**config.mk**
```make
export PLATFORM = ihp-sg13g2
export DESIGN_NAME = bit_deserializer
export DESIGN_NICKNAME = d
export VERILOG_FILES = /design/src/rtl/bit_deserializer.sv
export SDC_FILE = /design/constraint.sdc
export NUM_CORES = 1
export LEC_CHECK = 0
export BUFFER_PORTS_ARGS = -buffer_cell sg13g2_buf_2
export CAP_MARGIN = 20
export CORE_AREA = 20 20 83 86
export CTS_BUF_LIST = sg13g2_buf_16
export DETAILED_ROUTE_END_ITERATION = 16
export DIE_AREA = 0 0 103 106
export PLACE_DENSITY = 0.68
export REMOVE_ABC_BUFFERS = 1
export SLEW_MARGIN = 40
export SYNTH_ARGS = -nofsm -noshare
export SYNTH_HDL_FRONTEND = slang
export SYNTH_SLANG_ARGS = --single-unit
```
**constraint.sdc**
```tcl
create_clock -name clk -period 1.11 [get_ports clk]
set_input_delay 0.222 -clock clk [delete_from_list [all_inputs] [get_ports clk]]
set_output_delay 0.222 -clock clk [all_outputs]
set_load 0.005 [all_outputs]
```
**src/rtl/bit_deserializer.sv**
```systemverilog
// rtl/bit_deserializer.sv - serial bit stream to WIDTH-bit word assembler with one-word holding register
module bit_deserializer #(
    parameter int WIDTH     = 8,
    parameter bit MSB_FIRST = 1'b0,
    localparam int CW       = $clog2(WIDTH)
) (
    input  logic             clk,
    input  logic             rst_n,
    input  logic             flush,
    input  logic             in_valid,
    input  logic             in_bit,
    output logic             in_ready,
    output logic             out_valid,
    output logic [WIDTH-1:0] out_word,
    input  logic             out_ready,
    output logic [CW-1:0]    bit_count
);

    localparam logic [CW-1:0] LAST = CW'(WIDTH - 1);

    logic [WIDTH-1:0] shift_reg;
    logic [WIDTH-1:0] assembled;
    logic [CW-1:0]    pos;
    logic             last_bit;
    logic             accept;
    logic             handoff;

    // Only the final bit of a word can be blocked, and only while the holding register stays occupied.
    assign last_bit = (bit_count == LAST);
    assign in_ready = !flush && !(last_bit && out_valid && !out_ready);
    assign accept   = in_valid && in_ready;
    assign handoff  = out_valid && out_ready;
    assign pos      = MSB_FIRST ? (LAST - bit_count) : bit_count;

    // Partial word with the incoming bit dropped into its slot.
    always_comb begin
        assembled      = shift_reg;
        assembled[pos] = in_bit;
    end

    // Word assembly and holding register; a final-bit accept reloads the holding register even during a handoff.
    always_ff @(posedge clk or negedge rst_n) begin
        if (!rst_n) begin
            bit_count <= '0;
            shift_reg <= '0;
            out_valid <= 1'b0;
            out_word  <= '0;
        end else begin
            if (handoff) begin
                out_valid <= 1'b0;
            end
            if (flush) begin
                bit_count <= '0;
                shift_reg <= '0;
            end else if (accept) begin
                if (last_bit) begin
                    out_word  <= assembled;
                    out_valid <= 1'b1;
                    bit_count <= '0;
                    shift_reg <= '0;
                end else begin
                    shift_reg <= assembled;
                    bit_count <= bit_count + 1'b1;
                end
            end
        end
    end

endmodule

```
==> results_dict.tcl, run 1 <==
set metrics [dict create \
    netlist-cell-type-count 20 \
    most-common-layout-cells "20 x buf_2, 18 x dfrbpq_1, 15 x mux2_1" \
    crit_path_top_delay_cell "dfrbpq_1" \
    crit_path_start "bit_count[0]" \
    design.die.area_um2 10900 \
    r2r_start "bit_count[0]" \
    worst_pin_slew_ns 0.231 \
    total_global_routing_overflow 0 \
    crit_path_max_fanout 5 \
    rrSetupSlack_ns 0.08 \
    post_synth_instance_area_um2 1730 \
    fmaxAchievable_mhz 969 \
    grt_max_degree 9 \
    placed_wire_length_estimate_after_detailed_placement_mm 2.33 \
    place_ws_ns 0.0466 \
    startpoint_type "flip-flop" \
    cts_setup_buffers 0 \
    power.internal_mw 1.65 \
    layout_commonest_cell "buf_2" \
    largest_register_ffs 8 \
    final.setup.worst_slack_ns 0.0777 \
    clock_tree_from_tritoncts "done" \
    tritoncts_num_sinks 19 \
    first_global_vias 783 \
    clk_latency_ns 0.13 \
    ys_ff_latch 19 \
    cp.arrival_ns 1.04 \
    max-clock-path-buffers 2 \
    layout.cell_area.non_filler_um2 2200 \
    power.sequential.fraction_pct 49.7 \
    globalplace.congestion 0.525 \
    ios 19 \
    drt_first_iter_violations 37 \
    post_drt_wl_per_cell_um 24.1 \
    report.final.setup_viol 0 \
    rsz0062_at_grt "false" \
    grt_antenna_before_repair 0 \
    cp.required_ns 1.12 \
    fanout_violations 0 \
    critical_path.endpoint "out_word[5]" \
    period_share_pct 93.0 \
    worst_hold_path_type "input port to async pin" \
    total_wirelength_of_the_detailed_routed_design_mm 2.96 \
    synth_top_area_cell "dfrbpq_1" \
    worst_path_largest_cell_delay_ns 0.23 \
    core_area_um2 3770 \
    cap_violations 0 \
    initial_core_util_pct 45.8 \
    count_of_cells_along_the_worst_register_to_register_path 5 \
    p_leak_nw 112 \
    drt-pass1-iter-count 4 \
    hold_viol 0 \
    grt_pass1_wl_mm 4.83 \
    peakVddDrop_uv 1830 \
    critical_path.cell_chain "and2_2 > nand4_1 > nor2_2 > buf_2 > mux2_1" \
    die_h_um 106 \
    synth_sequential_area_ratio_pct 53.8 \
    h_tree_level_count 2 \
    vias 734 \
    die_w_um 103 \
    fillerInstances 206 \
    clk_root_buffer_cell "buf_16" \
    antenna_violating_nets_left 0 \
    timing.max_slew.rel_slack_pct 90.8 \
    power_frac_comb_pct 4.7 \
    power_switching_share_pct 14.0 \
    synthTopCellsByArea "dfrbpq_1 54%, mux2_1 16%, nand3b_1 3.7%" \
    portBuffers 18 \
    timing.final.crit_period_ns 1.03 \
    post_drt_via_cell_ratio 5.97 \
    num_rows 16 \
    tap-cell-count 0 \
    drive_gt1_share_pct 24.4 \
    cts.repair.resized 0 \
    post_layout_util_pct 58.3 \
    critPathKind "flip-flop to flip-flop" \
    syn_avg_cell_area_um2 19.2 \
    post_cts_hold_buffer_count 0 \
    p_switching_uw 269 \
    worst_setup_path_end_kind "flip-flop" \
    area_growth_syn_to_layout_pct 27.2 \
    final.setup_skew_ns 0.00151 \
    pwr_density_cell_nw_per_um2 871 \
    status "finished, final reports clean" \
    nets_final 130 \
    synth_top_area_share_pct 53.8 \
    tritoncts.num_buffers 5 \
    cts.clk_slew.worst_paths_ns 0.02 \
    proportion_of_power_drawn_by_the_clock_network_pct 45.6 \
    antenna-diode-count 0 \
    post_dp_cell_area_um2 1960 \
    timing.setup.tns_ns 0 \
    most_frequently_used_flop_master_after_synthesis "dfrbpq_1" \
    timing.final.max_slew_violations 0 \
    number_of_warning_messages_in_the_yosys_log 1 \
    drc_errors 0 \
    timing.rr.end "out_word[5]" \
    grt_use_total_pct 4.18 \
    post_synth_inst_count 90 \
]
[per-layer routing]
layer   global-route usage (%)  routed length, um  vias to the layer above
Metal1                       -                  -                      400
Metal2                    10.4               1500                      317
Metal3                    6.81               1410                       17
Metal4                       0                 55                        0
Metal5                       0                  0                        -
[kinds of logic (layout without fill, tap and decap cells)]
kind of cell	Yosys count	in the layout	synth area share, %
multiplexers	15	15	15.7
flip-flops	19	19	53.8
buffers and inverters	8	41	3.78
AO/OA/AOI/OAI	15	15	8.71
AND/OR/NAND/NOR	33	33	17.9
[cells in the mapped netlist (2+ instances only)]
library cell	count
inv_1	5
nand4_1	2
nor3_1	4
nor2b_1	4
nand3b_1	5
a21o_1	4
dfrbpq_1	19
nand2b_1	2
mux2_1	15
buf_1	2
nor2_1	5
a21oi_1	4
o21ai_1	7
nand2_1	6
[layout make-up]
type | instances | area [um2] | area share (%)
Sequential cell | 19 | 933 | 42.4
Multi-Input combinational cell | 63 | 737 | 33.5
Timing Repair Buffer | 30 | 270 | 12.3
Clock buffer | 5 | 227 | 10.3
Inverter | 5 | 27.2 | 1.24
Clock inverter | 1 | 5.44 | 0.248
[how the worst min path moves through the flow]
stage | from | endpoint | slack [ns]
finish | rst_n | shift_reg[6] | 0.29
global route | rst_n | shift_reg[6] | 0.30
floorplan | shift_reg[1] | shift_reg[1] | 0.27
global placement | shift_reg[1] | shift_reg[1] | 0.28
CTS | rst_n | shift_reg[6] | 0.29
detailed placement | shift_reg[1] | shift_reg[1] | 0.29
[power by group through the flow]
stage,registers (mW),clock network [mW],logic (mW)
after global routing,0.953,0.914,0.0980
final,0.951,0.874,0.0891
after CTS,0.951,0.887,0.0899
after detailed placement,0.957,0,0.0898
after global placement,0.956,0,0.0890
after floorplan,0.959,0,0.0402
[worst max-delay path, delay by kind of cell, from the launching register on]
family	cells	cell delay [ns]
muxes	1	0.17
DFF	1	0.23
and+or+nand+nor	3	0.36
buffers and inverters	1	0.14
[through the flow]
| stage | std cells | hold slack [ns] | power [mW] |
|---|---|---|---|
| finish | 123 | 0.291 | 1.91 |
| global route | 123 | 0.296 | 1.96 |
| CTS | 123 | 0.289 | 1.93 |
| detailed placement | 117 | 0.292 | 1.05 |
| global placement | 117 | 0.282 | 1.05 |
| floorplan | 87 | 0.272 | 0.999 |
Note: power is estimated with default switching activity, not from simulation.
==> run 2, diff against run 1 <==
GPL_TIMING_DRIVEN = 0   (was not set)
==> results_dict.tcl, run 2 (same netlist as run 1, synthesis figures left out) <==
set metrics [dict create \
    hold_viol 0 \
    timing.rr.end "out_word[0]" \
    core_area_um2 3770 \
    portBuffers 18 \
    largest_register_ffs 8 \
    clk_root_buffer_cell "buf_16" \
    critPathKind "flip-flop to output port" \
    post_drt_wl_per_cell_um 24.7 \
    layout_commonest_cell "buf_2" \
    tritoncts.num_buffers 5 \
    area_growth_syn_to_layout_pct 30.1 \
    tritoncts_num_sinks 19 \
    most_common_cell_type_on_the_critical_path "buf_2" \
    crit_path_top_delay_cell "dfrbpq_1" \
    post_drt_via_cell_ratio 6.07 \
    p_leak_nw 112 \
    timing.final.crit_period_ns 1.03 \
    first_global_vias 804 \
    layout.cells.non_filler 125 \
    cts.clk_slew.worst_paths_ns 0.02 \
    num_rows 16 \
    antenna_violating_nets_left 0 \
    total_global_routing_overflow 0 \
    initial_core_util_pct 45.8 \
    cp.required_ns 0.89 \
    timing.setup.tns_ns 0 \
    wl_metal2_mm 1.61 \
    max-clock-path-buffers 2 \
    timing.max_slew.rel_slack_pct 90.3 \
    fmaxAchievable_mhz 974 \
    worstHoldPathCells 2 \
    grt_use_total_pct 4.29 \
    count_of_cells_along_the_worst_register_to_register_path 6 \
    placed_wire_length_estimate_after_detailed_placement_mm 2.21 \
    die_w_um 103 \
    grt_max_degree 9 \
    design.die.area_um2 10900 \
    worstHoldEndpoint "bit_count[1]" \
    cp.arrival_ns 0.80 \
    ios 19 \
    critical_path.cell_chain "buf_2 > nand3b_1 > nor2_2 > nor2_1 > buf_2" \
    die_h_um 106 \
    status "finished, final reports clean" \
    drt_first_iter_violations 96 \
    wl_metal4_um 0 \
    timing.final.max_slew_violations 0 \
    clk_latency_ns 0.13 \
    r2r_start "bit_count[1]" \
    pwr_density_cell_nw_per_um2 859 \
    metal3_wirelength_mm 1.48 \
    total_wirelength_of_the_detailed_routed_design_mm 3.09 \
    post_cts_hold_buffer_count 0 \
    grt_pass1_wl_mm 4.94 \
    clock_tree_from_tritoncts "done" \
    post-place-cells 113 \
    nets_final 132 \
    worst_setup_path_end_kind "output port" \
    crit_path_start "bit_count[2]" \
    h_tree_level_count 2 \
    rrSetupSlack_ns 0.10 \
    hp-start "flush" \
    fanout_violations 0 \
    globalplace.congestion 0.506 \
    antenna-diode-count 0 \
    peakVddDrop_uv 5650 \
    final.setup_skew_ns 0.000980 \
    drt-pass1-iter-count 2 \
    vias 759 \
    rsz0062_at_grt "false" \
    drc_errors 0 \
    fillerInstances 199 \
    drive_gt1_share_pct 27.2 \
    cap_violations 0 \
    report.final.setup_viol 0 \
    worst_path_largest_cell_delay_ns 0.18 \
    crit_path_max_fanout 8 \
    worst_pin_slew_ns 0.243 \
    startpoint_type "flip-flop" \
    period_share_pct 92.5 \
    most-common-layout-cells "21 x buf_2, 17 x dfrbpq_1, 15 x mux2_1" \
    tap-cell-count 0 \
    worst_hold_path_type "input port to flip-flop" \
    grt_antenna_before_repair 0 \
]
[run 2: cell types whose count changed in the layout (fill, tap and decap cells not counted), sizes merged]
cell	before	now
buf	35	37
[run 2: through the flow]
| step | setup WS [ns] | utilization (%) | hold slack [ns] | power, mW | cell area [um2] |
|---|---|---|---|---|---|
| after floorplan | -0.0254 | - | 0.272 | 0.999 | 1690 |
| after global placement | -0.188 | 49.1 | 0.282 | 1.03 | 1850 |
| after detailed placement | -0.220 | 50.7 | 0.293 | 1.04 | 1910 |
| after CTS | 0.0219 | 58.9 | 0.223 | 1.93 | 2220 |
| after global routing | 0.0108 | 59.6 | 0.234 | 1.98 | 2250 |
| final | 0.0833 | 59.6 | 0.231 | 1.93 | 2250 |
[run 2: worst max-delay path by stage]
stage / end / cells after the start
finish: in_ready / 5
global placement: out_word[6] / 4
detailed placement: out_word[0] / 5
floorplan: out_word[5] / 4
CTS: out_word[0] / 6
global route: in_ready / 5
[run 2: power breakdown]
group	switching, mW	internal [mW]	total (mW)
clock network	0.226	0.657	0.883
registers	0.00743	0.944	0.952
logic	0.0466	0.0500	0.0966
total	0.280	1.65	1.93
[run 2: critical path, delay by kind of cell (launching register included)]
kind                   cells  cell delay [ns]
buffers and inverters      2             0.20
DFF                        1             0.18
and+or+nand+nor            3             0.28
[run 2: layout make-up]
cell class                      instances  area (um2)  share of cell area (%)
Clock buffer                            5         227                    10.1
Clock inverter                          1        5.44                   0.242
Inverter                                5        27.2                    1.21
Multi-Input combinational cell         63         737                    32.7
Sequential cell                        19         934                    41.5
Timing Repair Buffer                   32         319                    14.2
[run 2: routing by layer]
| layer | part of all wire (%) | global-route usage [%] | up-vias |
|---|---|---|---|
| Metal5 | 0 | 0 | - |
| Metal4 | 0 | 0 | 0 |
| Metal3 | 48 | 6.91 | 0 |
| Metal2 | 52 | 10.8 | 356 |
| Metal1 | - | - | 403 |
[run 2: repair_timing]
action,4_1_cts,5_1_grt
pin swaps,4,3
resized for setup,5,4
setup buffers,6,1
endpoints found under the setup margin,15,9
==> run 3, diff against run 2 <==
PLACE_DENSITY = 0.66   (was 0.68)
clock period = 1.14 ns   (was 1.11 ns; I/O delays follow)
==> results_dict.tcl, run 3 (same netlist as run 1, synthesis figures left out) <==
set metrics [dict create \
    tritoncts_num_sinks 19 \
    grt.busiest_layer "Metal2" \
    final.setup_skew_ns 0.000804 \
    whs_ns 0.234 \
    drive_gt1_share_pct 28.8 \
    vias 782 \
    area_growth_syn_to_layout_pct 31.0 \
    peakVddDrop_uv 6110 \
    post_cts_hold_buffer_count 0 \
    clk_root_buffer_cell "buf_16" \
    fmaxAchievable_mhz 939 \
    timing.final.max_slew_violations 0 \
    post_dp_cell_area_um2 1910 \
    max-clock-path-buffers 2 \
    h_tree_level_count 2 \
    final.setup.worst_slack_ns 0.0749 \
    grt_pass1_wl_mm 5.25 \
    design.die.area_um2 10900 \
    timing.final.crit_period_ns 1.07 \
    period_share_pct 93.4 \
    worst_pin_slew_ns 0.246 \
    most-common-layout-cells "21 x buf_2, 17 x dfrbpq_1, 15 x mux2_1" \
    layout_commonest_cell "buf_2" \
    placed_wire_length_estimate_after_detailed_placement_mm 2.31 \
    post_layout_util_pct 60.0 \
    timing.max_slew.rel_slack_pct 90.2 \
    grt_use_total_pct 4.51 \
    core_area_um2 3770 \
    timing.setup.tns_ns 0 \
    total_wirelength_of_the_detailed_routed_design_mm 3.24 \
    grt_antenna_before_repair 0 \
    layout.cells.non_filler 125 \
    gr-usage-metal4_pct 0.230 \
    cap_violations 0 \
    post_drt_via_cell_ratio 6.26 \
    totalPowerFinal_mw 1.88 \
    initial_core_util_pct 45.8 \
    cts.clk_slew.worst_paths_ns 0.02 \
    largest_register_ffs 8 \
    globalplace.congestion 0.499 \
    layout.cell_area.non_filler_um2 2260 \
    first_global_vias 823 \
    rsz0062_at_grt "false" \
    antenna-diode-count 0 \
    crit_path_max_fanout 8 \
    worst_hold_path_type "input port to flip-flop" \
    p_leak_nw 113 \
    cp.required_ns 0.91 \
    ios 19 \
    r2r_start "bit_count[1]" \
    clk_latency_ns 0.13 \
    globalRoutemetal2Util_pct 11.2 \
    report.final.setup_viol 0 \
    drt_first_iter_violations 92 \
    post_drt_wl_per_cell_um 25.9 \
    critPathKind "flip-flop to output port" \
    die_h_um 106 \
    place_ws_ns -0.213 \
    use_metal3_pct 7.24 \
    fanout_violations 0 \
    status "finished, final reports clean" \
    drt-pass1-iter-count 4 \
    drc_errors 0 \
    antenna_violating_nets_left 0 \
    hold_viol 0 \
    cp.arrival_ns 0.84 \
    die_w_um 103 \
    post-place-cells 113 \
    hp-start "flush" \
    portBuffers 18 \
    nets_final 132 \
    total_global_routing_overflow 0 \
    crit_path_start "bit_count[2]" \
    tritoncts.num_buffers 5 \
    tap-cell-count 0 \
    worst_setup_path_end_kind "output port" \
    pwr_density_cell_nw_per_um2 828 \
    grt_max_degree 9 \
    num_rows 16 \
    startpoint_type "flip-flop" \
    clock_tree_from_tritoncts "done" \
]
==> run 3: changes by cell type in the layout (fill, tap and decap cells not counted) <==
cell / delta
buf_1: -2
buf_4: +2
==> run 3: power by group <==
| group | internal (mW) | switching [mW] |
|---|---|---|
| clock network | 0.640 | 0.217 |
| logic | 0.0464 | 0.0457 |
| registers | 0.920 | 0.00701 |
==> run 3: worst paths after layout <==
check | endpoint | slack (ns) | cells after the start
min in group asynchronous | shift_reg[5] | 0.41 | 2
max reg2reg | out_word[6] | 0.07 | 6
max in group asynchronous | bit_count[0] | 0.43 | 3
max | in_ready | 0.07 | 5
min reg2reg | shift_reg[1] | 0.30 | 2
min | bit_count[1] | 0.23 | 2
==> run 3: what timing repair did <==
| item | CTS | global route |
|---|---|---|
| hold endpoints to repair | 0 | 0 |
| gates resized for setup | 3 | 8 |
| setup buffers | 6 | 1 |
| pin swaps | 4 | 4 |
| endpoints found under the setup margin | 15 | 12 |
| cloned | 0 | 0 |
==> run 3: metal layers <==
| layer | share of wire, % | wire length, um |
|---|---|---|
| Metal5 | 0 | 0 |
| Metal4 | 3.9 | 128 |
| Metal3 | 47 | 1510 |
| Metal2 | 49 | 1600 |
==> run 3: critical path, cell delays in order (launching register included) <==
cell and delay [ns]:
dfrbpq_1 0.19, buf_4 0.12, nand3b_1 0.12, nor2_2 0.13, nor2_1 0.05, buf_2 0.08
==> run 3: cell type report <==
type	instances	area [um2]
fillers	194	1510
flip-flops and latches	19	934
multi-input cells	63	737
repair buffers	32	334
clock buffers	5	227
inverters	5	27.2
clock inverters	1	5.44
